**config.mk**
```make
export PLATFORM = ihp-sg13g2
export DESIGN_NAME = csa_stream_accumulator
export DESIGN_NICKNAME = d
export VERILOG_FILES = /design/src/rtl/csa_pkg.sv /design/src/rtl/csa_row.sv /design/src/rtl/csa_stream_accumulator.sv
export SDC_FILE = /design/constraint.sdc
export NUM_CORES = 1
export LEC_CHECK = 0
export BUFFER_PORTS_ARGS = -buffer_cell sg13g2_buf_4
export CAP_MARGIN = 20
export CORE_ASPECT_RATIO = 0.75
export CORE_MARGIN = 30
export CORE_UTILIZATION = 45
export DETAILED_ROUTE_END_ITERATION = 8
export PLACE_DENSITY = 0.75
export SYNTH_ARGS = -nofsm -noshare
export SYNTH_HDL_FRONTEND = slang
export SYNTH_SLANG_ARGS = --single-unit
```
**constraint.sdc**
```tcl
create_clock -name clk -period 2.4 [get_ports clk]
set_clock_uncertainty 0.2 [all_clocks]
set_input_delay 0.36 -clock clk [delete_from_list [all_inputs] [get_ports clk]]
set_output_delay 0.36 -clock clk [all_outputs]
set_load 0.005 [all_outputs]
```
**src/rtl/csa_pkg.sv**
```systemverilog
// Shared types and helpers for the carry-save stream accumulator.
package csa_pkg;

    typedef enum logic [1:0] {
        ACCUM,
        RESOLVE,
        OUTPUT
    } state_e;

    // Enough headroom for MAX_OPS operands plus a sign bit.
    function automatic int acc_width(input int width, input int max_ops);
        return width + $clog2(max_ops) + 1;
    endfunction

endpackage

```
**src/rtl/csa_row.sv**
```systemverilog
// Bitwise 3:2 compressor row: sum and majority (unshifted carry) vectors.
module csa_row #(
    parameter int WIDTH = 8
) (
    input  logic [WIDTH-1:0] a,
    input  logic [WIDTH-1:0] b,
    input  logic [WIDTH-1:0] c,
    output logic [WIDTH-1:0] s,
    output logic [WIDTH-1:0] m
);

    assign s = a ^ b ^ c;
    assign m = (a & b) | (a & c) | (b & c);

endmodule

```
**src/rtl/csa_stream_accumulator.sv**
```systemverilog
// Streams operands into a redundant sum/carry pair, resolves with one add
// on the last beat and holds the result behind a valid/ready output.
module csa_stream_accumulator
    import csa_pkg::*;
#(
    parameter  int WIDTH     = 8,
    parameter  int MAX_OPS   = 4,
    localparam int ACC_WIDTH = acc_width(WIDTH, MAX_OPS)
) (
    input  logic                 clk,
    input  logic                 rst,
    input  logic                 in_valid,
    output logic                 in_ready,
    input  logic [WIDTH-1:0]     in_data,
    input  logic                 in_signed,
    input  logic                 in_sub,
    input  logic                 in_last,
    output logic                 out_valid,
    input  logic                 out_ready,
    output logic [ACC_WIDTH-1:0] out_data,
    output logic                 out_ovf
);

    localparam int CNT_W = $clog2(MAX_OPS + 2);
    localparam logic [CNT_W-1:0] CNT_MAX = CNT_W'(MAX_OPS + 1);
    localparam logic [CNT_W-1:0] OPS_LIM = CNT_W'(MAX_OPS);

    state_e               state_q, state_d;
    logic [ACC_WIDTH-1:0] acc_s_q, acc_s_d;
    logic [ACC_WIDTH-1:0] acc_c_q, acc_c_d;
    logic [ACC_WIDTH-1:0] res_q, res_d;
    logic [CNT_W-1:0]     cnt_q, cnt_d;
    logic                 ovf_q, ovf_d;

    logic [ACC_WIDTH-1:0] ext_x;
    logic [ACC_WIDTH-1:0] op_x;
    logic [ACC_WIDTH-1:0] row_s;
    logic [ACC_WIDTH-1:0] row_m;
    logic                 unused_m;

    assign ext_x = {{(ACC_WIDTH-WIDTH){in_signed & in_data[WIDTH-1]}}, in_data};
    assign op_x  = in_sub ? ~ext_x : ext_x;

    csa_row #(
        .WIDTH(ACC_WIDTH)
    ) u_row (
        .a(acc_s_q),
        .b(acc_c_q),
        .c(op_x),
        .s(row_s),
        .m(row_m)
    );

    // The top majority bit weighs 2^ACC_WIDTH and vanishes modulo the width.
    assign unused_m = row_m[ACC_WIDTH-1];

    assign out_data = res_q;
    assign out_ovf  = ovf_q;

    always_comb begin
        state_d   = state_q;
        acc_s_d   = acc_s_q;
        acc_c_d   = acc_c_q;
        res_d     = res_q;
        cnt_d     = cnt_q;
        ovf_d     = ovf_q;
        in_ready  = 1'b0;
        out_valid = 1'b0;
        unique case (state_q)
            ACCUM: begin
                in_ready = 1'b1;
                if (in_valid) begin
                    acc_s_d = row_s;
                    // LSB injection completes ~x + 1 for subtracted beats.
                    acc_c_d = {row_m[ACC_WIDTH-2:0], in_sub};
                    if (cnt_q != CNT_MAX) begin
                        cnt_d = cnt_q + 1'b1;
                    end
                    if (in_last) begin
                        state_d = RESOLVE;
                    end
                end
            end
            RESOLVE: begin
                res_d   = acc_s_q + acc_c_q;
                ovf_d   = (cnt_q > OPS_LIM);
                state_d = OUTPUT;
            end
            OUTPUT: begin
                out_valid = 1'b1;
                if (out_ready) begin
                    acc_s_d = '0;
                    acc_c_d = '0;
                    cnt_d   = '0;
                    state_d = ACCUM;
                end
            end
            default: begin
                state_d = ACCUM;
            end
        endcase
    end

    always_ff @(posedge clk or posedge rst) begin
        if (rst) begin
            state_q <= ACCUM;
            acc_s_q <= '0;
            acc_c_q <= '0;
            res_q   <= '0;
            cnt_q   <= '0;
            ovf_q   <= 1'b0;
        end else begin
            state_q <= state_d;
            acc_s_q <= acc_s_d;
            acc_c_q <= acc_c_d;
            res_q   <= res_d;
            cnt_q   <= cnt_d;
            ovf_q   <= ovf_d;
        end
    end

endmodule

```
# Yosys cells after proc, flatten, opt, wreduce, memory -nomap -nowiden
# Cells that the tools add are included.
# totals
register_bits	39
input_bits	15
# op_classes
add_sub_neg	2
magnitude_cmp	1
n_eq_ne	7
mux	16
bitwise	9
n_reduce_logical	5
# ops
op	count
$mux W11	4
$pmux W11 S2	2
$and A10 B10 Y10	3
$xor A11 B11 Y11	2
$or A10 B10 Y10	2
$add A11 B11 Y11	1
$not A11 Y11	1
$mux W3	3
$ne A2 B2 Y1 const B	4
$mux W2	3
$pmux W2 S3	1
$pmux W3 S2	1
$reduce_and A3 Y1	2
$reduce_and A4 Y1	1
$add A3 B1 Y3 const B	1
$gt A3 B3 Y1 const B	1
$ne A3 B3 Y1 const B	1
$eq A2 B1 Y1 const B	1
$eq A2 B2 Y1 const B	1
$logic_not A2 Y1	1
$mux W1	2
$reduce_bool A2 Y1	1
$and A1 B1 Y1	1

# Logic depth before layout (Yosys ltp)
# Gate-level depths: netlist (run 1).
# logic_depth
word_depth	8
mapped_depth	8

# Hierarchy
# From an unflattened synthesis (run 1), not the netlist that was laid out.
# unflattened
cells_unflattened	288
hier_area_um2	4348.2
# by_module_without_submodules
module	n_inst	cells_per_inst	area_each_um2
csa_stream_accumulator	1	233	3769.5
csa_row	1	55	578.8

# Worst setup path before layout (run 1)
# No wires, ideal clock.
# synth_timing
path_kind	input-to-reg
start	input in_sub
end	register acc_s_q[10]
arrival_time_ps	1015
t_required_ps	2077
slack_ps	1063
cell_stages	6
path_cell_list	buf_8 > xnor2_1 > xor2_1 > nor2_1 > o21ai_1 > o21ai_1
# synth_between
elab_chain_cells	4
# synth_lines
element	line	rtl
from (decl)	csa_stream_accumulator.sv:16	input logic in_sub,
$mux W11	csa_stream_accumulator.sv:42	assign op_x = in_sub ? ~ext_x : ext_x;
$xor A11 B11 Y11	csa_row.sv:12	assign s = a ^ b ^ c;
$mux W11	csa_stream_accumulator.sv:72	if (in_valid) begin
$pmux W11 S2	csa_stream_accumulator.sv:69	unique case (state_q)
to (signal assigned)	csa_stream_accumulator.sv:114	acc_s_q <= acc_s_d;
to (decl)	csa_stream_accumulator.sv:29	logic [ACC_WIDTH-1:0] acc_s_q, acc_s_d;
# Every way passes these cells. The select of a mux whose other input is x is not followed.
# A chain may end at the register's enable or synchronous reset.

# Worst setup path in the final report (run 1)
# layout_timing
start	register acc_c_q[3]
end	register res_q[9] (netlist: out_data[9])
# layout_between
elab_chain_cells	1
# layout_lines
element	line	rtl
from (decl)	csa_stream_accumulator.sv:30	logic [ACC_WIDTH-1:0] acc_c_q, acc_c_d;
from (signal assigned)	csa_stream_accumulator.sv:108	acc_c_q <= '0;
from (signal assigned)	csa_stream_accumulator.sv:115	acc_c_q <= acc_c_d;
$add A11 B11 Y11	csa_stream_accumulator.sv:85	res_d = acc_s_q + acc_c_q;
to (signal assigned)	csa_stream_accumulator.sv:116	res_q <= res_d;
to (decl)	csa_stream_accumulator.sv:31	logic [ACC_WIDTH-1:0] res_q, res_d;
# Every way passes these cells.

==> impl_metrics.json, run 1 <==
{
  "outcome": "completed",
  "crit_path_end_kind": "flop",
  "place.gp.congestion": 0.4967,
  "final-setup-viol-count": 0,
  "wl_metal3_mm": 3.918,
  "routedWlPerCell_um": 24.10,
  "postCtsSetupRepairBufs": 0,
  "rsz0062_at_grt": "no",
  "synthTopCellsByArea": "dfrbpq_1 (40%), o21ai_1 (10%), nand2_1 (6.5%)",
  "viasPerCell": 6.300,
  "dieWidth_um": 179.5,
  "seq_area_frac_synth_pct": 39.68,
  "cap_violations": 0,
  "synth-seq-cells": 39,
  "clk_latency_ns": 0.22,
  "numClockSinks": 39,
  "tritoncts": "done",
  "antenna_found_initial": 0,
  "cts_resized": 0,
  "cts-root-buf": "buf_4",
  "tap_cells": 0,
  "synth_cell_types": 34,
  "route.detailed.drc": 0,
  "wl_metal4_um": 104,
  "yosysWarnings": 1,
  "numCtsBuffers": 9,
  "die-area_um2": 26840,
  "crit_start": "acc_c_q[3]",
  "grt-ovfl-total": 0,
  "syn_nets": 330,
  "syn_area_um2": 4815,
  "power.density_nw_per_um2": 557.9,
  "cp.required_ns": 2.30,
  "rr_startpoint": "acc_c_q[3]",
  "antenna_left": 0,
  "clkSlewWorstSetupHoldPaths_ns": 0.04,
  "fin_crit_sh_pct": 67.20,
  "cts_buffer_depth": 2,
  "fp.dieH_um": 149.6,
  "gr-usage-all-layers_pct": 4.435,
  "grt_max_degree": 9,
  "power_w": 0.002866,
  "grt_pass1_vias": 2270,
  "fillCellCount": 612,
  "antenna_cells": 0,
  "synth_top_area_share_pct": 39.68,
  "synth.most_common_cell": "o21ai_1",
  "cp-start-kind": "flop",
  "area_growth_pct": 6.669,
  "num_rows": 23,
  "hold_start": "in_last",
  "ir_drop_mv": 7.833,
  "worstPathMaxFanout": 8,
  "maxSlewHeadroom_pct": 84.43,
  "crit_arrival_ns": 1.51,
  "slew_violations": 0,
  "cts.htree.levels": 3,
  "nets": 369,
  "pin_count": 29,
  "fmax_mhz": 620.0,
  "netlist_instances": 315,
  "layout.cells.non_filler": 353,
  "drive_gt1_share_pct": 12.75,
  "tightestPinTransition_ns": 0.3905,
  "tns_ns": 0,
  "hold_path.class": "in -> reg",
  "syn_avg_cell_area_um2": 15.29,
  "period_needed_ns": 1.613,
  "multiInputGateArea_um2": 2497,
  "p_leak_nw": 350.8,
  "drt_iter0_markers": 125,
  "totalWireLength_mm": 8.507,
  "dr_total_vias": 2224,
  "portBuffers": 28,
  "worstSetupPathType": "reg -> reg",
  "synth_top_area_cell": "dfrbpq_1",
  "synth_ff_type": "dfrbpq_1",
  "wl_metal2_mm": 4.471,
  "finalHoldViolCount": 0,
  "grt_pass1_wl_mm": 13.66,
  "first_pass_iters": 4,
  "netlist_top_cells_count": "o21ai_1 (54), nand2_1 (43), dfrbpq_1 (39), nor2_1 (30), xor2_1 (20)",
  "hpwl_mm": 6.740,
  "core_um2": 10350,
  "placedCellCount": 343,
  "cts_hold_buf": 0,
  "seq_area_um2": 1911,
  "floorplan.initialDensity_pct": 46.53,
  "post-route-util_pct": 49.63,
  "drv_fanout": 0
}
[report_power, final]
part / total, W / internal [W] / switching, W
clock network: 0.000284 / 0.000139 / 0.000145
registers: 0.00150 / 0.00127 / 0.000224
logic: 0.00108 / 0.000513 / 0.000572
total: 0.00287 / 0.00192 / 0.000941
[layout make-up]
| cell class | instances | area share (%) |
|---|---|---|
| Multi-Input combinational cell | 249 | 48.60 |
| Sequential cell | 39 | 37.20 |
| Timing Repair Buffer | 47 | 10.60 |
| Clock buffer | 9 | 2.543 |
| Inverter | 8 | 0.9537 |
| Clock inverter | 1 | 0.1060 |
[kinds of logic (layout without fill, tap and decap cells)]
group,after synthesis,count (layout),share of synthesized area (%)
simple gates,115,115,19.97
compound gates,94,94,19.51
flops,39,39,39.68
xor+xnor,36,36,10.85
buf+inv,27,65,8.478
mux,4,4,1.507
[per-stage QoR]
| stage | hold slack [ns] | cell area, µm² | setup WS, ns |
|---|---|---|---|
| 6_report | 0.08712 | 5137 | 0.7871 |
| 5_1_grt | 0.05844 | 5137 | 0.6499 |
| 4_1_cts | 0.07736 | 5137 | 0.8304 |
| 3_5_place_dp | 0.07858 | 5000 | 0.7162 |
| 3_3_place_gp | 0.07495 | 5000 | 0.7479 |
| 2_1_floorplan | 0.06992 | 4815 | 0.9535 |
[state kept, by name (all words and copies together), names as in the netlist]
name and flops:
out_ovf 1, acc_s_q 11, state_q 2, cnt_q 3
acc_c_q 11, out_data 11
[path summary, 6_finish.rpt]
kind,to,slack [ns],cells past startpoint
min reg2reg,out_data[0],0.09,2
max reg2reg,out_data[9],0.79,6
min,state_q[0],0.09,2
max,out_data[9],0.79,6
max in group asynchronous,cnt_q[2],1.24,4
min in group asynchronous,acc_c_q[6],0.30,2
[cells in the final DEF (no fill, tap or decap)]
cell and instances:
and3_1 1, nand4_1 4, a221oi_1 5, nand2b_1 5, nand3b_1 1, nor2_2 1, or2_1 5, or3_2 1
mux2_1 4, buf_1 19, o21ai_1 54, xor2_1 20, and2_1 6, nor2b_2 1, a21o_1 14, nor3_1 3
inv_1 8, dfrbpq_1 39, xnor2_1 16, nor4_2 1, nand2_1 43, or3_1 2, buf_4 37, or2_2 2
nor2_1 30, nand3_1 6, a22oi_1 5, nor2b_1 2, a21oi_1 16, inv_4 1, and2_2 1
[layer usage]
metal	vias up	global-route usage, %	share of wire [%]
Metal5	-	0	0.14
Metal1	1179	-	-
Metal3	23	7.699	46
Metal4	2	0	1.2
Metal2	1020	10.31	53
[worst max-delay path, stage by stage, from the launching register on]
cell and delay [ns]:
dfrbpq_1 0.25, inv_1 0.11, a221oi_1 0.17, a22oi_1 0.28
o21ai_1 0.23, a21o_1 0.15, nand4_1 0.10
Power figures use the tool's default switching activity.
==> run 2, diff against run 1 <==
- PLACE_DENSITY: 0.75 -> 0.78
- clock period: 2.4 -> 1.3 ns (I/O delays scaled with it)
==> run 2 against run 1 <==
The flow now finishes with violations (negative setup slack). Cell count rose by 16%. Total power rose by 100%. Routed wire length grew 12%. Sequential share of layout area fell by 3.5 points. Via count is 9.1% higher. Design area is 11% higher. Highest routed layer unchanged.
==> impl_metrics.json, run 2 (same netlist as run 1, synthesis figures left out) <==
{
  "slowest_delay_ns": 0.20,
  "core_um2": 10350,
  "antenna_left": 0,
  "fin_crit_sh_pct": 103.6,
  "drv_fanout": 0,
  "clk_latency_ns": 0.24,
  "rr_startpoint": "acc_s_q[1]",
  "grt_pass1_vias": 2399,
  "r2r_end": "out_data[6]",
  "finalWorstSetupSlack_ns": -0.04638,
  "dpl_worst_slack_ns": -0.07291,
  "totalWireLength_mm": 9.531,
  "cp.buffers_inverters": 1,
  "route.detailed.drc": 0,
  "antenna_cells": 0,
  "outcome": "finished with violations",
  "cts_buffer_depth": 2,
  "numClockSinks": 39,
  "r2r_cells": 7,
  "hpwl_mm": 7.492,
  "dr_total_vias": 2427,
  "die-area_um2": 26840,
  "finalHoldViolCount": 0,
  "crit_cells": 7,
  "worstPathMaxFanout": 5,
  "viasPerCell": 5.949,
  "routedWlPerCell_um": 23.36,
  "tightestPinTransition_ns": 0.3105,
  "drive_gt1_share_pct": 18.14,
  "maxSlewHeadroom_pct": 87.62,
  "first_pass_iters": 4,
  "post-route-util_pct": 55.22,
  "num_rows": 23,
  "area_growth_pct": 18.69,
  "crit_arrival_ns": 1.26,
  "place.gp.congestion": 0.4908,
  "rsz0062_at_grt": "yes",
  "crit_path_end": "out_data[6]",
  "slew_violations": 0,
  "nets": 424,
  "cts-root-buf": "buf_4",
  "final_cell_mix": "buf_1 (58), o21ai_1 (54), nand2_1 (42)",
  "tritoncts": "done",
  "drt_iter0_markers": 161,
  "tap_cells": 0,
  "grt_pass1_wl_mm": 14.58,
  "dieWidth_um": 179.5,
  "p_leak_nw": 322.4,
  "fp.dieH_um": 149.6,
  "gr-usage-all-layers_pct": 4.773,
  "ir_drop_mv": 26.13,
  "crit_start": "acc_s_q[1]",
  "cts.htree.levels": 3,
  "period_needed_ns": 1.346,
  "power.density_nw_per_um2": 1008,
  "antenna_found_initial": 0,
  "layout.cells.non_filler": 408,
  "cp_cell_sequence": "a22oi_1 -> nor2_2 -> a22oi_1 -> buf_2 -> or3_1 -> nand3_1 -> mux2_1",
  "crit_path_end_kind": "flop",
  "final-setup-viol-count": 5,
  "pin_count": 29,
  "grt-ovfl-total": 0,
  "crit_top_cell": "a22oi_1",
  "numCtsBuffers": 9,
  "critical_path.top_delay_family": "compound AO/OA/AOI/OAI gates",
  "worstSetupPathType": "reg -> reg",
  "cp-start-kind": "flop",
  "clkSlewWorstSetupHoldPaths_ns": 0.05,
  "slowest_stage": "dfrbpq_2",
  "placedCellCount": 392,
  "cp.required_ns": 1.21,
  "reg2reg_slack_ns": -0.05,
  "fmax_mhz": 742.7,
  "floorplan.initialDensity_pct": 46.53,
  "failed_checks": "negative setup slack",
  "hold_slack_ns": 0.04628,
  "final_common_cell": "buf_1",
  "hold_path.class": "in -> reg",
  "cap_violations": 0,
  "grt_max_degree": 9,
  "portBuffers": 28
}
-- run 2: changes by cell type in the layout (fill, tap and decap cells not counted), sizes merged --
| cell | previous run | this run |
|---|---|---|
| buf | 56 | 109 |
| dlygate4sd3 | 0 | 2 |
-- run 2: per-layer routing --
layer,wire (µm),track usage (%),vias up
Metal1,-,-,1292
Metal2,4990,11.03,1085
Metal3,4374,8.331,48
Metal4,163,0,2
Metal5,2,0,-
-- run 2: power by group --
part | internal (W) | switching, W
Clock | 0.000256 | 0.000283
Sequential | 0.00237 | 0.000295
Combinational | 0.00123 | 0.00133
-- run 2: timing repair --
action / 4_1_cts / 5_1_grt
hold buffers: 2 / 0
endpoints found under the hold margin: 2 / 0
pin swaps: 8 / 11
gates cloned: 0 / 0
gates resized for setup: 10 / 9
setup buffers: 3 / 1
setup endpoints to repair: 6 / 18
-- run 2: stage by stage --
| stage | cell area [µm²] | total power (W) | setup TNS, ns |
|---|---|---|---|
| CTS | 5666 | 0.005722 | -0.1190 |
| global route | 5715 | 0.006113 | -0.6914 |
| detailed placement | 5454 | 0.005135 | -0.3160 |
| floorplan | 4815 | 0.004402 | 0 |
| global placement | 5454 | 0.005028 | -0.02066 |
| finish | 5715 | 0.005763 | -0.1510 |
-- run 2: tightest hold or removal path, cell delays in order --
cell,delay [ns]
buf_4,0.06
nand2_2,0.07
a21oi_1,0.05
a21o_1,0.08
-- run 2: worst min path at each step --
stage	end	startpoint	cells past startpoint	slack (ns)
global route	acc_c_q[10]	in_valid	4	0.05
finish	acc_c_q[10]	in_valid	4	0.05
detailed placement	out_data[5]	out_data[5]	2	0.08
CTS	acc_s_q[0]	in_data[0]	5	0.09
floorplan	out_data[3]	out_data[3]	2	0.07
global placement	out_ovf	out_ovf	2	0.08
-- run 2: final cells by class --
type | count | area, µm²
Clock inverter | 1 | 5.443
Sequential cell | 39 | 1923
Timing Repair Buffer | 102 | 1080
Multi-Input combinational cell | 249 | 2524
Clock buffer | 9 | 130.6
Fill cell | 586 | 4634
Inverter | 8 | 52.62
==> run 3, diff against run 2 <==
==> constraint.sdc (replaced) <==
create_clock -name clk -period 1.3 [get_ports clk]
set_clock_uncertainty 0.2 [all_clocks]
set_input_delay 0.26 -clock clk [delete_from_list [all_inputs] [get_ports clk]]
set_output_delay 0.26 -clock clk [all_outputs]
set_load 0.005 [all_outputs]
==> run 3 against run 2 <==
Critical endpoint unchanged. Clock-buffer cell count stayed put. Register-to-register slack worse by 0.05 ns. The flow still finishes with violations (negative setup slack). Routed wire length grew 0.39%. Core utilization grew 0.21 points. Cell count up 0.25%. Sequential power hardly changed. Via count rose by 3.2%. Worst setup slack got worse by 0.054 ns. Non-clock buffer count is 1 higher. Largest power group unchanged. Design area up 0.38%.
==> impl_metrics.json, run 3 (same netlist as run 1, synthesis figures left out) <==
{
  "grt_max_degree": 9,
  "layout.cells.non_filler": 409,
  "finalHoldViolCount": 0,
  "min_to": "acc_c_q[0]",
  "period_needed_ns": 1.401,
  "drive_gt1_share_pct": 18.83,
  "clk_latency_ns": 0.24,
  "r2r_cells": 7,
  "internal_power_w": 0.003862,
  "numClockSinks": 39,
  "worstSetupPathType": "reg -> reg",
  "cts_buffer_depth": 2,
  "grt_pass1_wl_mm": 15.06,
  "p_clk_share_pct": 9.1,
  "cp.required_ns": 1.21,
  "grt_pass1_vias": 2443,
  "slew_violations": 0,
  "wl_metal4_um": 236,
  "crit_path_end_kind": "flop",
  "core_um2": 10350,
  "drv_fanout": 0,
  "floorplan.initialDensity_pct": 46.53,
  "antenna_found_initial": 0,
  "worstPathMaxFanout": 5,
  "numCtsBuffers": 9,
  "final-setup-viol-count": 6,
  "nets": 425,
  "cts.htree.levels": 3,
  "antenna_cells": 0,
  "pwr-share-comb_pct": 44.6,
  "rsz0062_at_grt": "yes",
  "fin_crit_sh_pct": 107.7,
  "ir_drop_mv": 14.18,
  "portBuffers": 28,
  "cp-start-kind": "flop",
  "outcome": "finished with violations",
  "viasPerCell": 6.122,
  "fillCellCount": 571,
  "finalWorstSetupSlack_ns": -0.1006,
  "pin_count": 29,
  "cap_violations": 0,
  "dieWidth_um": 179.5,
  "fmax_mhz": 714.0,
  "power_w": 0.005759,
  "failed_checks": "negative setup slack",
  "area_growth_pct": 19.14,
  "wl_metal3_mm": 4.264,
  "rr_startpoint": "acc_s_q[4]",
  "antenna_left": 0,
  "p_seq_share_pct": 46.3,
  "p_switching_w": 0.001897,
  "die-area_um2": 26840,
  "hpwl_mm": 7.253,
  "gr-usage-all-layers_pct": 4.906,
  "tritoncts": "done",
  "hold_depth": 3,
  "route.detailed.drc": 0,
  "place.gp.congestion": 0.4890,
  "r2r_end": "out_data[6]",
  "first_pass_iters": 4,
  "final_common_cell": "buf_1",
  "final_cell_mix": "buf_1 (55), o21ai_1 (54), nand2_1 (42)",
  "placedCellCount": 385,
  "crit_arrival_ns": 1.31,
  "reg2reg_slack_ns": -0.10,
  "maxSlewHeadroom_pct": 91.09,
  "power.density_nw_per_um2": 1004,
  "hold_path.class": "in -> reg",
  "clkSlewWorstSetupHoldPaths_ns": 0.04,
  "wl_metal2_mm": 5.067,
  "tap_cells": 0,
  "fp.dieH_um": 149.6,
  "dr_total_vias": 2504,
  "grt-ovfl-total": 0,
  "hold_slack_ns": 0.07387,
  "hold_start": "in_sub",
  "p_leak_nw": 326.0,
  "num_rows": 23,
  "routedWlPerCell_um": 23.39,
  "tightestPinTransition_ns": 0.2235,
  "drt_iter0_markers": 174,
  "cts-root-buf": "buf_4",
  "switching_share_pct": 32.93,
  "post-route-util_pct": 55.43,
  "totalWireLength_mm": 9.568,
  "tns_ns": -0.4320
}
## run 3: power groups by stage
stage               logic, W  clock network, W  registers, W
finish               0.00257          0.000525       0.00267
global route         0.00283          0.000584       0.00272
CTS                  0.00247          0.000541       0.00267
detailed placement   0.00240                 0       0.00267
global placement     0.00233                 0       0.00265
floorplan            0.00177                 0       0.00263
## run 3: through the flow
stage / area [µm²] / setup WS, ns
after floorplan: 4817 / 0.01626
after global placement: 5411 / -0.04508
after detailed placement: 5411 / -0.09837
after CTS: 5643 / -0.08626
after global routing: 5737 / -0.1698
final: 5737 / -0.1006
## run 3: area by class of cell
cell class / instances / area (µm²) / area share (%)
inverter: 8 / 52.62 / 0.9171
clock inverter: 1 / 5.443 / 0.09488
clock buffer: 9 / 130.6 / 2.277
multi-input combinational: 249 / 2515 / 43.83
sequential: 39 / 1923 / 33.52
timing repair buffer: 103 / 1110 / 19.35
## run 3: how the worst max path moves through the flow
stage	from	to
2_1_floorplan	acc_s_q[4]	out_data[8]
3_3_place_gp	acc_s_q[2]	out_data[8]
3_5_place_dp	acc_s_q[1]	out_data[6]
4_1_cts	acc_s_q[1]	out_data[6]
5_1_grt	acc_c_q[1]	out_data[6]
6_report	acc_s_q[4]	out_data[6]
## run 3: critical path, cell delays in order, from the launching register on
cell and delay [ns]:
dfrbpq_1 0.21, nor2_1 0.10, a221oi_1 0.07, a22oi_1 0.22, buf_2 0.15, or3_1 0.08
nand3_1 0.11, mux2_1 0.15
## run 3: layer usage
layer | part of all wire (%) | global-route usage (%)
Metal5 | 0 | 0
Metal2 | 53 | 12.15
Metal3 | 45 | 7.936
Metal4 | 2.5 | 0
## run 3: repair_timing
item	CTS	global route
gates resized for setup	10	7
pin swaps	7	11
hold buffers	2	0
endpoints found under the setup margin	13	14
setup buffers	5	10
hold endpoints to repair	2	0
